$ cat config.mk
export PLATFORM = asap7
export DESIGN_NAME = ex_mem_stage
export DESIGN_NICKNAME = d
export VERILOG_FILES = /design/src/rtl/riscv_pipe_pkg.sv /design/src/rtl/pipe_skid_buf.sv /design/src/rtl/ex_mem_stage.sv
export SDC_FILE = /design/constraint.sdc
export NUM_CORES = 1
export LEC_CHECK = 0
export BUFFER_PORTS_ARGS = -buffer_cell BUFx3_ASAP7_75t_R
export CORE_ASPECT_RATIO = 0.75
export CORE_MARGIN = 2.5
export CORE_UTILIZATION = 40
export CORNER = TC
export DETAILED_ROUTE_END_ITERATION = 8
export PLACE_DENSITY_LB_ADDON = 0.25
export SLEW_MARGIN = 20
export SYNTH_ARGS = -nofsm -noshare
export SYNTH_HDL_FRONTEND = slang
export SYNTH_SLANG_ARGS = --single-unit
$ cat constraint.sdc
# times in ps, capacitances in fF
create_clock -name clk -period 390 [get_ports clk]
set_input_delay 78 -clock clk [delete_from_list [all_inputs] [get_ports clk]]
set_output_delay 78 -clock clk [all_outputs]
set_load 2 [all_outputs]
$ cat src/rtl/riscv_pipe_pkg.sv
// Shared pipeline definitions for the RISC-V pipeline register stages:
// default widths, writeback-select encoding and the EX/MEM payload layout.
package riscv_pipe_pkg;

    localparam int XLEN_DEF   = 32;
    localparam int REG_AW_DEF = 5;

    // ResultSrc encoding used by the writeback mux
    localparam logic [1:0] RES_ALU = 2'd0;
    localparam logic [1:0] RES_MEM = 2'd1;
    localparam logic [1:0] RES_PC4 = 2'd2;

    // EX/MEM payload at the default widths; stages built with other widths
    // keep this field order so the packed layout stays compatible.
    typedef struct packed {
        logic [XLEN_DEF-1:0]   alu_result;
        logic [XLEN_DEF-1:0]   write_data;
        logic [XLEN_DEF-1:0]   pc_plus4;
        logic [REG_AW_DEF-1:0] rd;
        logic                  reg_write;
        logic                  mem_write;
        logic [1:0]            result_src;
    } ex_mem_payload_t;

    // Packed payload width for a given datapath / register-index width
    function automatic int payload_w(input int xlen, input int reg_aw);
        return 3 * xlen + reg_aw + 4;
    endfunction

endpackage

$ cat src/rtl/pipe_skid_buf.sv
// Two-entry skid buffer for a valid/ready pipeline register.
// The output entry is the visible one; the skid entry catches the word that
// arrives during the first backpressure cycle. in_ready depends only on the
// skid register (and reset), never on out_ready.
module pipe_skid_buf #(
    parameter int W = 8
) (
    input  logic         clk,
    input  logic         reset,
    input  logic         flush,
    input  logic         in_valid,
    output logic         in_ready,
    input  logic [W-1:0] in_data,
    output logic         out_valid,
    input  logic         out_ready,
    output logic [W-1:0] out_data
);

    logic         skid_valid;
    logic [W-1:0] skid_data;
    logic         accept;
    logic         pop;

    assign in_ready = reset && !skid_valid;
    assign accept   = in_valid && in_ready;
    assign pop      = out_valid && out_ready;

    // Output and skid registers: refill the output from skid first, then from
    // the input; park an input word in skid when the output is stalled.
    always_ff @(posedge clk) begin
        if (!reset) begin
            out_valid  <= 1'b0;
            skid_valid <= 1'b0;
            out_data   <= '0;
            skid_data  <= '0;
        end else if (flush) begin
            out_valid  <= 1'b0;
            skid_valid <= 1'b0;
        end else if (!out_valid || pop) begin
            if (skid_valid) begin
                out_data   <= skid_data;
                out_valid  <= 1'b1;
                skid_valid <= 1'b0;
            end else if (accept) begin
                out_data  <= in_data;
                out_valid <= 1'b1;
            end else begin
                out_valid <= 1'b0;
            end
        end else if (accept) begin
            skid_data  <= in_data;
            skid_valid <= 1'b1;
        end
    end

endmodule

$ cat src/rtl/ex_mem_stage.sv
// EX/MEM pipeline register with valid/ready handshake, flush, write-enable
// qualification and a saturating backpressure counter.
// Build option: define EX_MEM_SKID_EN for a two-entry skid buffer with a
// registered in_ready; otherwise a single entry with combinational in_ready.
module ex_mem_stage
    import riscv_pipe_pkg::*;
#(
    parameter int XLEN   = XLEN_DEF,
    parameter int REG_AW = REG_AW_DEF,
    parameter int CNT_W  = 16
) (
    input  logic              clk,
    input  logic              reset,
    input  logic              flush,
    input  logic              in_valid,
    output logic              in_ready,
    input  logic [XLEN-1:0]   ALUResultE,
    input  logic [XLEN-1:0]   WriteDataE,
    input  logic [REG_AW-1:0] RdE,
    input  logic [XLEN-1:0]   PCPlus4E,
    input  logic              RegWriteE,
    input  logic              MemWriteE,
    input  logic [1:0]        ResultSrcE,
    output logic              out_valid,
    input  logic              out_ready,
    output logic [XLEN-1:0]   ALUResultM,
    output logic [XLEN-1:0]   WriteDataM,
    output logic [XLEN-1:0]   PCPlus4M,
    output logic [REG_AW-1:0] RdM,
    output logic              RegWriteM,
    output logic              MemWriteM,
    output logic [1:0]        ResultSrcM,
    output logic [CNT_W-1:0]  stall_cnt
);

    // Same field order as ex_mem_payload_t, sized by this instance's parameters
    typedef struct packed {
        logic [XLEN-1:0]   alu_result;
        logic [XLEN-1:0]   write_data;
        logic [XLEN-1:0]   pc_plus4;
        logic [REG_AW-1:0] rd;
        logic              reg_write;
        logic              mem_write;
        logic [1:0]        result_src;
    } stage_payload_t;

    stage_payload_t pay_in;
    stage_payload_t pay_q;
    logic           valid_q;

    assign pay_in = '{alu_result: ALUResultE, write_data: WriteDataE,
                      pc_plus4: PCPlus4E, rd: RdE, reg_write: RegWriteE,
                      mem_write: MemWriteE, result_src: ResultSrcE};

`ifdef EX_MEM_SKID_EN
    localparam int PW = payload_w(XLEN, REG_AW);

    pipe_skid_buf #(
        .W (PW)
    ) u_skid (
        .clk       (clk),
        .reset     (reset),
        .flush     (flush),
        .in_valid  (in_valid),
        .in_ready  (in_ready),
        .in_data   (pay_in),
        .out_valid (valid_q),
        .out_ready (out_ready),
        .out_data  (pay_q)
    );
`else
    assign in_ready = reset && (out_ready || !valid_q);

    // Single-entry register: flush beats a simultaneous load, a load replaces
    // a departing entry, otherwise the entry drains when MEM accepts it.
    always_ff @(posedge clk) begin
        if (!reset) begin
            valid_q <= 1'b0;
            pay_q   <= '0;
        end else if (flush) begin
            valid_q <= 1'b0;
        end else if (in_valid && in_ready) begin
            valid_q <= 1'b1;
            pay_q   <= pay_in;
        end else if (out_ready) begin
            valid_q <= 1'b0;
        end
    end
`endif

    assign out_valid  = valid_q;
    assign ALUResultM = pay_q.alu_result;
    assign WriteDataM = pay_q.write_data;
    assign PCPlus4M   = pay_q.pc_plus4;
    assign RdM        = pay_q.rd;
    assign ResultSrcM = pay_q.result_src;
    // Writes only leave with a valid entry; x0 is never written
    assign RegWriteM  = valid_q && pay_q.reg_write && (pay_q.rd != '0);
    assign MemWriteM  = valid_q && pay_q.mem_write;

    // Count backpressure cycles, holding at all-ones instead of wrapping
    always_ff @(posedge clk) begin
        if (!reset) begin
            stall_cnt <= '0;
        end else if (valid_q && !out_ready && (stall_cnt != {CNT_W{1'b1}})) begin
            stall_cnt <= stall_cnt + {{(CNT_W-1){1'b0}}, 1'b1};
        end
    end

endmodule

$ cat asap7_excerpts/config.mk
# Some lines of asap7/config.mk
# The design's config.mk overrides what is set with ?=.
export DONT_USE_CELLS          = *x1p*_ASAP7* *xp*_ASAP7*
export DONT_USE_CELLS          += SDF* ICG*
export PLACE_DENSITY ?= 0.60
export MIN_ROUTING_LAYER       ?= M2
export MIN_CLK_ROUTING_LAYER   ?= M4
export MAX_ROUTING_LAYER       ?= M7
$ cat asap7_excerpts/tech.lef
# Some lines of asap7/lef/asap7_tech_1x_201209.lef
LAYER M1
  TYPE ROUTING ;
  DIRECTION VERTICAL ;
  PITCH 0.036 ;
  WIDTH 0.018 ;
END M1
LAYER M2
  TYPE ROUTING ;
  DIRECTION HORIZONTAL ;
  WIDTH 0.018 ;
  PITCH 0.045 0.036 ;
END M2
LAYER M3
  TYPE ROUTING ;
  DIRECTION VERTICAL ;
  PITCH 0.036 ;
  WIDTH 0.018 ;
END M3
LAYER M4
  TYPE ROUTING ;
  DIRECTION HORIZONTAL ;
  PITCH 0.048 ;
  WIDTH 0.024 ;
END M4
LAYER M5
  TYPE ROUTING ;
  DIRECTION VERTICAL ;
  PITCH 0.048 ;
  WIDTH 0.024 ;
END M5
LAYER M6
  TYPE ROUTING ;
  DIRECTION HORIZONTAL ;
  PITCH 0.064 ;
  WIDTH 0.032 ;
END M6
LAYER M7
  TYPE ROUTING ;
  DIRECTION VERTICAL ;
  PITCH 0.064 ;
  WIDTH 0.032 ;
  TYPE ROUTING ;
  DIRECTION VERTICAL ;
END M7
# Some lines of asap7/lef/asap7sc7p5t_28_R_1x_220121a.lef
SITE asap7sc7p5t
  CLASS CORE ;
  SIZE 0.054 BY 0.270 ;
END asap7sc7p5t
$ cat asap7_excerpts/setRC.tcl
# Some lines of asap7/setRC.tcl
# kohm/um and fF/um, for estimates until the routed wires are extracted.
set_layer_rc -layer M2 -resistance 4.62311E-02 -capacitance 1.84542E-01
set_layer_rc -layer M3 -resistance 3.63251E-02 -capacitance 1.53955E-01
set_layer_rc -layer M4 -resistance 2.03083E-02 -capacitance 1.89434E-01
set_layer_rc -layer M5 -resistance 1.93005E-02 -capacitance 1.71593E-01
set_layer_rc -layer M6 -resistance 1.18619E-02 -capacitance 1.76146E-01
set_layer_rc -layer M7 -resistance 1.25311E-02 -capacitance 1.47030E-01
set_wire_rc -signal -resistance 3.23151E-02 -capacitance 1.73323E-01
set_wire_rc -clock -resistance 5.13971E-02 -capacitance 1.44549E-01
$ cat asap7_excerpts/cells.lib
/* Excerpt of the cell library that the flow read, with its values unchanged. Cells: for some kinds
   of gate, the type with the most instances after synthesis. It also covers part of the worst setup
   path after synthesis. Some of that path's arcs have their delay table, with only the index points
   near the path's slews and loads. Further tables are examples, with their first few index points
   only. Units and nominal conditions, the same in each file, are given once. Everything else is
   left out. */
/* asap7/lib/NLDM/asap7sc7p5t_INVBUF_RVT_TT_nldm_220122.lib.gz */
library (asap7sc7p5t_INVBUF_RVT_TT_nldm_211120) {
  delay_model : table_lookup;
  capacitive_load_unit (1,ff);
  leakage_power_unit : "1pW";
  time_unit : "1ps";
  voltage_unit : "1V";
  input_threshold_pct_fall : 50;
  input_threshold_pct_rise : 50;
  nom_temperature : 25;
  nom_voltage : 0.7;
  output_threshold_pct_fall : 50;
  output_threshold_pct_rise : 50;
  slew_lower_threshold_pct_fall : 10;
  slew_lower_threshold_pct_rise : 10;
  slew_upper_threshold_pct_fall : 90;
  slew_upper_threshold_pct_rise : 90;
  operating_conditions (PVT_0P7V_25C) {
    process : 1;
    temperature : 25;
    voltage : 0.7;
  }
  lu_table_template (delay_template_7x7_x1) {
    variable_1 : input_net_transition;
    variable_2 : total_output_net_capacitance;
  }
  cell (BUFx2_ASAP7_75t_R) {
    area : 0.0729;
    leakage_power () {
      value : 136.426;
    }
    pin (Y) {
      direction : output;
      function : "A";
    }
    pin (A) {
      direction : input;
      capacitance : 0.534279;
    }
  }
  cell (BUFx6f_ASAP7_75t_R) {
    area : 0.1458;
    pin (Y) {
      direction : output;
      function : "A";
      timing () {
        related_pin : "A";
        timing_sense : positive_unate;
        timing_type : combinational;
        cell_fall (delay_template_7x7_x1) {
          index_1 ("20, 40");
          index_2 ("2.88, 5.76, 11.52");
          values ( \
            "21.2604, 23.4789, 27.2467", \
            "27.2737, 29.6023, 33.501" \
          );
        }
      }
    }
    pin (A) {
      direction : input;
      capacitance : 1.20287;
    }
  }
  cell (INVx1_ASAP7_75t_R) {
    area : 0.04374;
    leakage_power () {
      value : 51.1588;
    }
    pin (Y) {
      direction : output;
      function : "!A";
    }
    pin (A) {
      direction : input;
      capacitance : 0.619928;
    }
  }
}
/* asap7/lib/NLDM/asap7sc7p5t_OA_RVT_TT_nldm_211120.lib.gz */
library (asap7sc7p5t_OA_RVT_TT_nldm_211120) {
  lu_table_template (delay_template_7x7_x1) {
    variable_1 : input_net_transition;
    variable_2 : total_output_net_capacitance;
  }
  power_lut_template (power_template_7x7_x1) {
    variable_1 : input_transition_time;
    variable_2 : total_output_net_capacitance;
  }
  cell (OA211x2_ASAP7_75t_R) {
    area : 0.11664;
    leakage_power () {
      value : 158.446;
    }
    pin (Y) {
      direction : output;
      function : "(A1 * B * C) + (A2 * B * C)";
      internal_power () {
        related_pin : "C";
        when : "(!A1 * A2 * B)";
        rise_power (power_template_7x7_x1) {
          index_1 ("5, 10");
          index_2 ("1.44, 2.88");
          values ( \
            "0.182451, 0.188444", \
            "0.18054, 0.186668" \
          );
        }
      }
    }
    pin (A1) {
      direction : input;
      capacitance : 0.488092;
    }
    pin (A2) {
      direction : input;
      capacitance : 0.516908;
    }
    pin (B) {
      direction : input;
      capacitance : 0.393812;
    }
    pin (C) {
      direction : input;
      capacitance : 0.404454;
    }
  }
  cell (OAI21x1_ASAP7_75t_R) {
    area : 0.11664;
    pin (Y) {
      direction : output;
      function : "(!A1 * !A2) + (!B)";
      timing () {
        related_pin : "A2";
        timing_sense : negative_unate;
        timing_type : combinational;
        cell_rise (delay_template_7x7_x1) {
          index_1 ("20, 40, 80");
          index_2 ("0.72, 1.44");
          values ( \
            "14.1583, 17.2087", \
            "17.7709, 21.4119", \
            "22.9054, 27.3503" \
          );
        }
      }
    }
    pin (A1) {
      direction : input;
      capacitance : 1.1124;
    }
    pin (A2) {
      direction : input;
      capacitance : 0.952497;
    }
    pin (B) {
      direction : input;
      capacitance : 1.25069;
    }
  }
}
/* asap7/lib/NLDM/asap7sc7p5t_SEQ_RVT_TT_nldm_220123.lib */
library (asap7sc7p5t_SEQ_RVT_TT_nldm_220123) {
  lu_table_template (delay_template_7x7) {
    variable_1 : input_net_transition;
    variable_2 : total_output_net_capacitance;
  }
  power_lut_template (passive_power_template_7x1) {
    variable_1 : input_transition_time;
  }
  cell (DFFHQNx1_ASAP7_75t_R) {
    area : 0.2916;
    leakage_power () {
      value : 229.737;
    }
    pin (QN) {
      direction : output;
      function : "IQN";
      timing () {
        related_pin : "CLK";
        timing_sense : non_unate;
        timing_type : rising_edge;
        cell_fall (delay_template_7x7) {
          index_1 ("5, 10, 20");
          index_2 ("0.72, 1.44");
          values ( \
            "45.3965, 50.6291", \
            "47.1353, 52.3665", \
            "50.4067, 55.6394" \
          );
        }
      }
    }
    pin (CLK) {
      direction : input;
      capacitance : 0.474736;
      internal_power () {
        when : "(!D * !QN)";
        fall_power (passive_power_template_7x1) {
          index_1 ("5, 10, 20");
          values ( \
            "0.573837, 0.570405, 0.564506" \
          );
        }
      }
    }
    pin (D) {
      direction : input;
      capacitance : 0.558822;
    }
    ff (IQN,IQNN) {
      clocked_on : "CLK";
      next_state : "!D";
    }
  }
}
/* asap7/lib/NLDM/asap7sc7p5t_SIMPLE_RVT_TT_nldm_211120.lib.gz */
library (asap7sc7p5t_SIMPLE_RVT_TT_nldm_211120) {
  lu_table_template (delay_template_7x7_x1) {
    variable_1 : input_net_transition;
    variable_2 : total_output_net_capacitance;
  }
  cell (AND3x2_ASAP7_75t_R) {
    area : 0.10206;
    pin (Y) {
      direction : output;
      function : "(A * B * C)";
      timing () {
        related_pin : "B";
        timing_sense : positive_unate;
        timing_type : combinational;
        cell_rise (delay_template_7x7_x1) {
          index_1 ("5, 10, 20, 40");
          index_2 ("1.44, 2.88, 5.76");
          values ( \
            "27.904, 32.1262, 39.1463", \
            "29.0595, 33.2905, 40.3121", \
            "31.3807, 35.5937, 42.6091", \
            "35.785, 40.0174, 47.0362" \
          );
        }
      }
    }
    pin (A) {
      direction : input;
      capacitance : 0.590458;
    }
    pin (B) {
      direction : input;
      capacitance : 0.550805;
    }
    pin (C) {
      direction : input;
      capacitance : 0.584114;
    }
  }
  cell (OR4x2_ASAP7_75t_R) {
    area : 0.11664;
    pin (Y) {
      direction : output;
      function : "(A) + (B) + (C) + (D)";
      timing () {
        related_pin : "A";
        timing_sense : positive_unate;
        timing_type : combinational;
        cell_fall (delay_template_7x7_x1) {
          index_1 ("10, 20");
          index_2 ("1.44, 2.88, 5.76");
          values ( \
            "41.4652, 46.1792, 53.568", \
            "43.6677, 48.3726, 55.7825" \
          );
        }
      }
    }
    pin (A) {
      direction : input;
      capacitance : 0.594252;
    }
    pin (B) {
      direction : input;
      capacitance : 0.551577;
    }
    pin (C) {
      direction : input;
      capacitance : 0.548324;
    }
    pin (D) {
      direction : input;
      capacitance : 0.565738;
    }
  }
  cell (OR5x2_ASAP7_75t_R) {
    area : 0.13122;
    pin (Y) {
      direction : output;
      function : "(A) + (B) + (C) + (D) + (E)";
      timing () {
        related_pin : "C";
        timing_sense : positive_unate;
        timing_type : combinational;
        cell_fall (delay_template_7x7_x1) {
          index_1 ("20, 40");
          index_2 ("2.88, 5.76");
          values ( \
            "61.6536, 69.7851", \
            "65.476, 73.6096" \
          );
        }
      }
    }
    pin (A) {
      direction : input;
      capacitance : 0.517105;
    }
    pin (B) {
      direction : input;
      capacitance : 0.469478;
    }
    pin (C) {
      direction : input;
      capacitance : 0.467634;
    }
    pin (D) {
      direction : input;
      capacitance : 0.469152;
    }
    pin (E) {
      direction : input;
      capacitance : 0.506193;
    }
  }
}
* Word-level counts from Yosys, hierarchy flattened
Index checks and enable logic that the tools add are counted.
** Word-level totals
- Output and inout bits :: 123
- Input bits :: 110
- Register bits :: 122
** Operators by class
- Eq/ne operators :: 1
- Reductions and logical operators :: 14
- Add/sub/neg operators :: 1
- Mux-type cells :: 2
- Bitwise gates (word level) :: 2
** Operators with widths (count)
- $add A16 B1 Y16 const B :: 1
- $ne A16 B16 Y1 const B :: 1
- $logic_and A1 B1 Y1 :: 7
- $reduce_bool A5 Y1 :: 1
- $logic_not A1 Y1 :: 2
- $mux W1 :: 2
- $not A1 Y1 :: 2
- $reduce_and A2 Y1 :: 1
- $reduce_bool A2 Y1 :: 1
- $reduce_or A2 Y1 :: 1
- $logic_or A1 B1 Y1 :: 1

* Depth between registers and ports, before layout
- Depth in word-level cells :: 5
- Mapped depth :: 6

* Least setup slack after synthesis
OpenSTA, ideal clock, no wires.
- Path kind :: reg-to-reg
- From :: register stall_cnt[0]
- To :: register stall_cnt[13]
- Arrival time :: 273.4 ps
- Buffers on the path :: 1
- Slack :: 96.4 ps
- Cell stages (with the launch flop) :: 7
- Library setup time :: 20.2 ps
- Path through :: DFFHQNx1 -> BUFx6f -> OR4x2 -> OR5x2 -> OR3x1 -> OAI21x1 -> AND3x2
** Between the ends
- Word-level cells in the longest chain between the ends :: 2
- Elaborated cells between the ends (all ways) :: 3
** RTL lines
- start, declared :: RTL line ex_mem_stage.sv:33 : output logic [CNT_W-1:0] stall_cnt
- start signal, assigned :: RTL line ex_mem_stage.sv:106 : stall_cnt <= stall_cnt + {{(CNT_W-1){1'b0}}, 1'b1};
- branches (longest 2 deep; another with $add A16 B1 Y16)
Parallel ways; which one is timed is not known.
A chain may end at the register's enable or synchronous reset.

* Final worst setup path
- From :: register valid_q (netlist: out_valid)
- To :: register pay_q, in the netlist PCPlus4M[28]
** Between the ends
- Word-level cells in the longest chain between the ends :: 5
** RTL lines
- start, declared :: RTL line ex_mem_stage.sv:49 : logic valid_q;
- start signal, assigned :: RTL line ex_mem_stage.sv:78 : valid_q <= 1'b0;
- start signal, assigned :: RTL line ex_mem_stage.sv:81 : valid_q <= 1'b0;
- start signal, assigned :: RTL line ex_mem_stage.sv:83 : valid_q <= 1'b1;
- $logic_not A1 Y1 :: RTL line ex_mem_stage.sv:72 : assign in_ready = reset && (out_ready || !valid_q);
- $logic_or A1 B1 Y1 :: RTL line ex_mem_stage.sv:72
- $logic_and A1 B1 Y1 :: RTL line ex_mem_stage.sv:72
- $logic_and A1 B1 Y1 :: RTL line ex_mem_stage.sv:82 : end else if (in_valid && in_ready) begin
- $reduce_and A2 Y1 (no source line)
- end signal, assigned :: RTL line ex_mem_stage.sv:84 : pay_q <= pay_in;
- end, declared :: RTL line ex_mem_stage.sv:48 : stage_payload_t pay_q;
Every way passes these cells.

* The excerpt's cells in the synthesized netlist
** Instances and area
- BUFx2 :: count 140, area of all instances 10.206 um^2
- INVx1 :: count 125, area of all instances 5.468 um^2
- DFFHQNx1 :: count 122, area of all instances 35.575 um^2
- OA211x2 :: count 111, area of all instances 12.947 um^2
- OAI21x1 :: count 8, area of all instances 0.933 um^2
- BUFx6f :: count 1, area of all instances 0.146 um^2
- OR5x2 :: count 1, area of all instances 0.131 um^2
- OR4x2 :: count 1, area of all instances 0.117 um^2
- AND3x2 :: count 1, area of all instances 0.102 um^2
- other types (18) :: count 145, area of all instances 13.559 um^2
- total :: count 655, area of all instances 79.184 um^2

* Cell delays on the worst setup path before layout
OpenSTA, ideal clock, no wires.
** Start of the path
- Path kind :: reg-to-reg
- Clock arrival at the launching flip-flop :: 0.0 ps
** Arc by arc
- DFFHQNx1 :: timing arc CLK -> QN, transitions rise -> fall, slew at the input 0.0 ps, fanout 1, output load 1.20 fF, cell delay 47.2 ps, output arrival 47.2 ps
- BUFx6f :: timing arc A -> Y, transitions fall -> fall, slew at the input 22.9 ps, fanout 6, output load 4.98 fF, cell delay 23.8 ps, output arrival 70.9 ps
- OR4x2 :: timing arc A -> Y, transitions fall -> fall, slew at the input 10.6 ps, fanout 5, output load 3.88 fF, cell delay 48.9 ps, output arrival 119.8 ps
- OR5x2 :: timing arc C -> Y, transitions fall -> fall, slew at the input 26.1 ps, fanout 5, output load 3.11 fF, cell delay 63.5 ps, output arrival 183.3 ps
- OR3x1 :: timing arc B -> Y, transitions fall -> fall, slew at the input 26.5 ps, fanout 5, output load 4.04 fF, cell delay 46.1 ps, output arrival 229.4 ps
- OAI21x1 :: timing arc A2 -> Y, transitions fall -> rise, slew at the input 33.6 ps, fanout 1, output load 0.55 fF, cell delay 15.8 ps, output arrival 245.2 ps
- AND3x2 :: timing arc B -> Y, transitions rise -> rise, slew at the input 17.1 ps, fanout 1, output load 0.56 fF, cell delay 28.1 ps, output arrival 273.4 ps
** End of the path
- Arrival time :: 273.4 ps
- Data required time :: 369.8 ps
- Slack :: 96.4 ps

==> results.rst <==
.. list-table::
   :header-rows: 1

   * - Metric
     - Value
   * - Design internal power
     - 767.1 uW
   * - Hold Path Cell Cnt
     - 2
   * - Detailed-route wire length per cell
     - 2.286 um
   * - Setup repair after global routing missed its margin
     - false
   * - Placer Congestion
     - 0.5234
   * - Gates resized, CTS repair
     - 0
   * - Synth warnings
     - 1
   * - Outcome
     - finished clean
   * - Switching Share
     - 22.37%
   * - Most frequent cells in the layout
     - BUFx3 (235), INVx1 (125), DFFHQNx1 (122)
   * - Post-synth design cell area
     - 79.18 um2
   * - Ant. Diodes
     - 0
   * - Launching element type of the critical path
     - register
   * - Data arrival time at the worst-slack endpoint
     - 425 ps
   * - Post-CTS Hold Fix Bufs
     - 0
   * - Die outline area
     - 365.1 um2
   * - Flop-to-flop setup slack
     - 32 ps
   * - Part of the cycle the worst path needs
     - 91.72%
   * - Top achievable clock speed
     - 2796 MHz
   * - Distinct cell type count of the synthesized netlist
     - 27
   * - Max-slew violation count
     - 0
   * - Switching power of the nets
     - 221.0 uW
   * - Count of antenna-violating nets left after detailed routing
     - 0
   * - Number of cell instances on the worst register-to-register path
     - 5
   * - Worst path bufs/invs
     - 1
   * - Clock transition time at the flip-flop clock pins of the worst setup and hold paths
     - 15 ps
   * - Net count of the mapped netlist
     - 765
   * - Combinational cell fraction of total power
     - 12.2%
   * - GRT overflow
     - 0
   * - Sequential-to-total area share from yosys stat
     - 44.93%
   * - End of the worst register-to-register path
     - PCPlus4M[28]
   * - Worst min path class
     - primary input to register
   * - Number of synthesized register bits
     - 122
   * - Cell type contributing the most total cell area after synthesis
     - DFFHQNx1
   * - Worst min-delay path endpoint
     - ALUResultM[26]
   * - Path length in cells of the critical path
     - 5
   * - Areal power density over the cells
     - 10000 mW/mm2
   * - TritonCTS clock tree
     - done
   * - Synthesized instance count
     - 655
   * - Crit-path cells
     - NOR2x1, OR4x1, BUFx24, NAND2x1, OA211x2
   * - Global router's overall resource usage
     - 6.462%
   * - Number of core rows
     - 44
   * - Crit Path Max Fanout
     - 110
   * - Setup TNS
     - 0 ps
   * - Number of buffers inserted to repair setup after CTS
     - 0
   * - Transition at the pin with the smallest max-transition slack
     - 265.7 ps
   * - Total clock buffers created by CTS
     - 17
   * - Synth-to-layout area growth
     - 24.80%
   * - Pin count of the biggest net entering global routing
     - 120
   * - Normalized max-slew margin
     - 16.98%
   * - Y dimension of the die
     - 17.19 um
   * - Worst r2r src
     - out_valid
   * - HPWL after detailed placement
     - 1.561 mm
   * - Finished Layout Cells
     - 873
   * - Die width
     - 21.25 um
   * - Crit end category
     - register
   * - Hold Startpoint
     - ALUResultE[26]
   * - Crit-path slowest cell
     - DFFHQNx1
   * - DRC
     - 0
   * - Iter 0 DRT Violations
     - 163
   * - Max-capacitance violation count
     - 0
   * - Fraction of synthesized cell area taken by the top area cell type
     - 44.93%
   * - Via count of the first global-routing pass
     - 5303
   * - Worst path top cell family by delay
     - simple AND/OR/NAND/NOR gates
   * - Initial core utilization
     - 41.14%
   * - Share of layout cells above drive strength 1
     - 50.45%
   * - Maximum VDD drop
     - 4.615 mV
   * - Sequential group share of total power
     - 41.3%
   * - Final Hold Vio Count
     - 0
   * - Pre-antenna DRT Iters
     - 4
   * - Post-route worst hold slack
     - 23.02 ps
   * - End-of-flow core utilization
     - 51.35%
   * - Part of the total power dissipated in the clock network
     - 46.5%
   * - Top area cells in the synthesized netlist
     - DFFHQNx1 (45%), OA211x2 (16%), BUFx2 (13%)
   * - Type of the worst setup path
     - register to register
   * - Placed Cells
     - 841
   * - Global-route wire length before repair
     - 2.962 mm
   * - Later-pin clock latency in the skew report
     - 83 ps
   * - # setup viols final
     - 0
   * - Leakage component of the power
     - 102.8 nW
   * - Root Buffer Master
     - BUFx4
   * - Final critical delay including setup and external delays
     - 357.7 ps
   * - Number of placed I/O pins
     - 233
   * - DR vias/cell
     - 6.220
   * - Clock Tree Buf Depth
     - 2
   * - H-tree levels
     - 4
   * - Delay of the slowest cell on the worst path
     - 71 ps
   * - Core Area
     - 192.5 um2
   * - Required time of the critical path
     - 457 ps
   * - Count of port buffers added during placement
     - 232
   * - Commonest non-fill, non-tap cell in the layout
     - BUFx3
   * - Clock tree skew after final layout
     - 6.054 ps
   * - Vias
     - 5430
   * - Synth Area per Inst
     - 0.1209 um2
   * - Sinks on the clock net
     - 122
   * - WL final
     - 1.996 mm
   * - Final Net Count
     - 882
==> state kept, by name, summed over array words and instances (netlist names) <==
name,cells
RdM,5
pay_q,2
PCPlus4M,32
ResultSrcM,2
ALUResultM,32
WriteDataM,32
stall_cnt,16
out_valid,1
==> kinds of logic after synthesis <==
group,Yosys count,synth area share [%]
flops,122,44.93
buf+inv,266,19.98
xor+xnor,3,0.6260
simple gates,137,15.72
compound gates,127,18.74
==> cell type report <==
type,count,area (um2)
clock buffer,27,5.570
clock inverter,5,0.4228
fill,951,93.63
inverter,125,5.468
multi-input combinational,267,27.79
sequential,122,35.58
tap,88,2.566
timing repair buffer,239,21.43
==> metal layers <==
| layer | part of all wire, % | vias to the layer above | track usage [%] | wire length, um |
|---|---|---|---|---|
| M1 | - | 2215 | - | - |
| M2 | 36 | 2729 | 12.50 | 716 |
| M3 | 35 | 350 | 9.186 | 705 |
| M4 | 19 | 136 | 6.916 | 381 |
| M5 | 9.7 | 0 | 4.108 | 193 |
| M6 | 0 | 0 | 0 | 0 |
| M7 | 0 | - | 0 | 0 |
==> power by group through the flow <==
stage               Combinational (mW)  Sequential, mW  Clock (mW)
finish                           0.121           0.408       0.460
global route                     0.127           0.408       0.478
CTS                              0.121           0.408       0.466
detailed placement               0.121           0.419           0
global placement                 0.120           0.419           0
floorplan                       0.0814           0.417           0
==> how the worst max path moves through the flow <==
stage	from	endpoint	slack [ps]
6_report	out_valid	PCPlus4M[28]	32
5_1_grt	out_valid	PCPlus4M[28]	42
4_1_cts	RdM[3]	RegWriteM	69
3_5_place_dp	reset	PCPlus4M[16]	58
3_3_place_gp	reset	PCPlus4M[23]	63
2_1_floorplan	stall_cnt[0]	stall_cnt[13]	96
==> synthesized netlist by cell type (all sizes together) <==
master and instances:
AOI21 4, OA21 2, AO21 1, OR3 6, NOR3 2, INV 125
OA211 111, OR4 5, OR2 3, OAI21 8, XNOR2 3, BUF 141
DFFHQN 122, OR5 3, AND2 4, AND3 3, NAND2 107, AND5 1
NOR2 3, AOI221 1
==> per-stage QoR <==
step	setup slack [ps]	power [mW]	instance area [um2]
5_1_grt	42.15	1.013	98.82
2_1_floorplan	96.43	0.4986	79.18
3_5_place_dp	58.30	0.5397	92.83
6_report	32.30	0.9882	98.82
4_1_cts	69.40	0.9956	98.82
3_3_place_gp	62.60	0.5385	92.83
(Power assumes the default switching activity.)
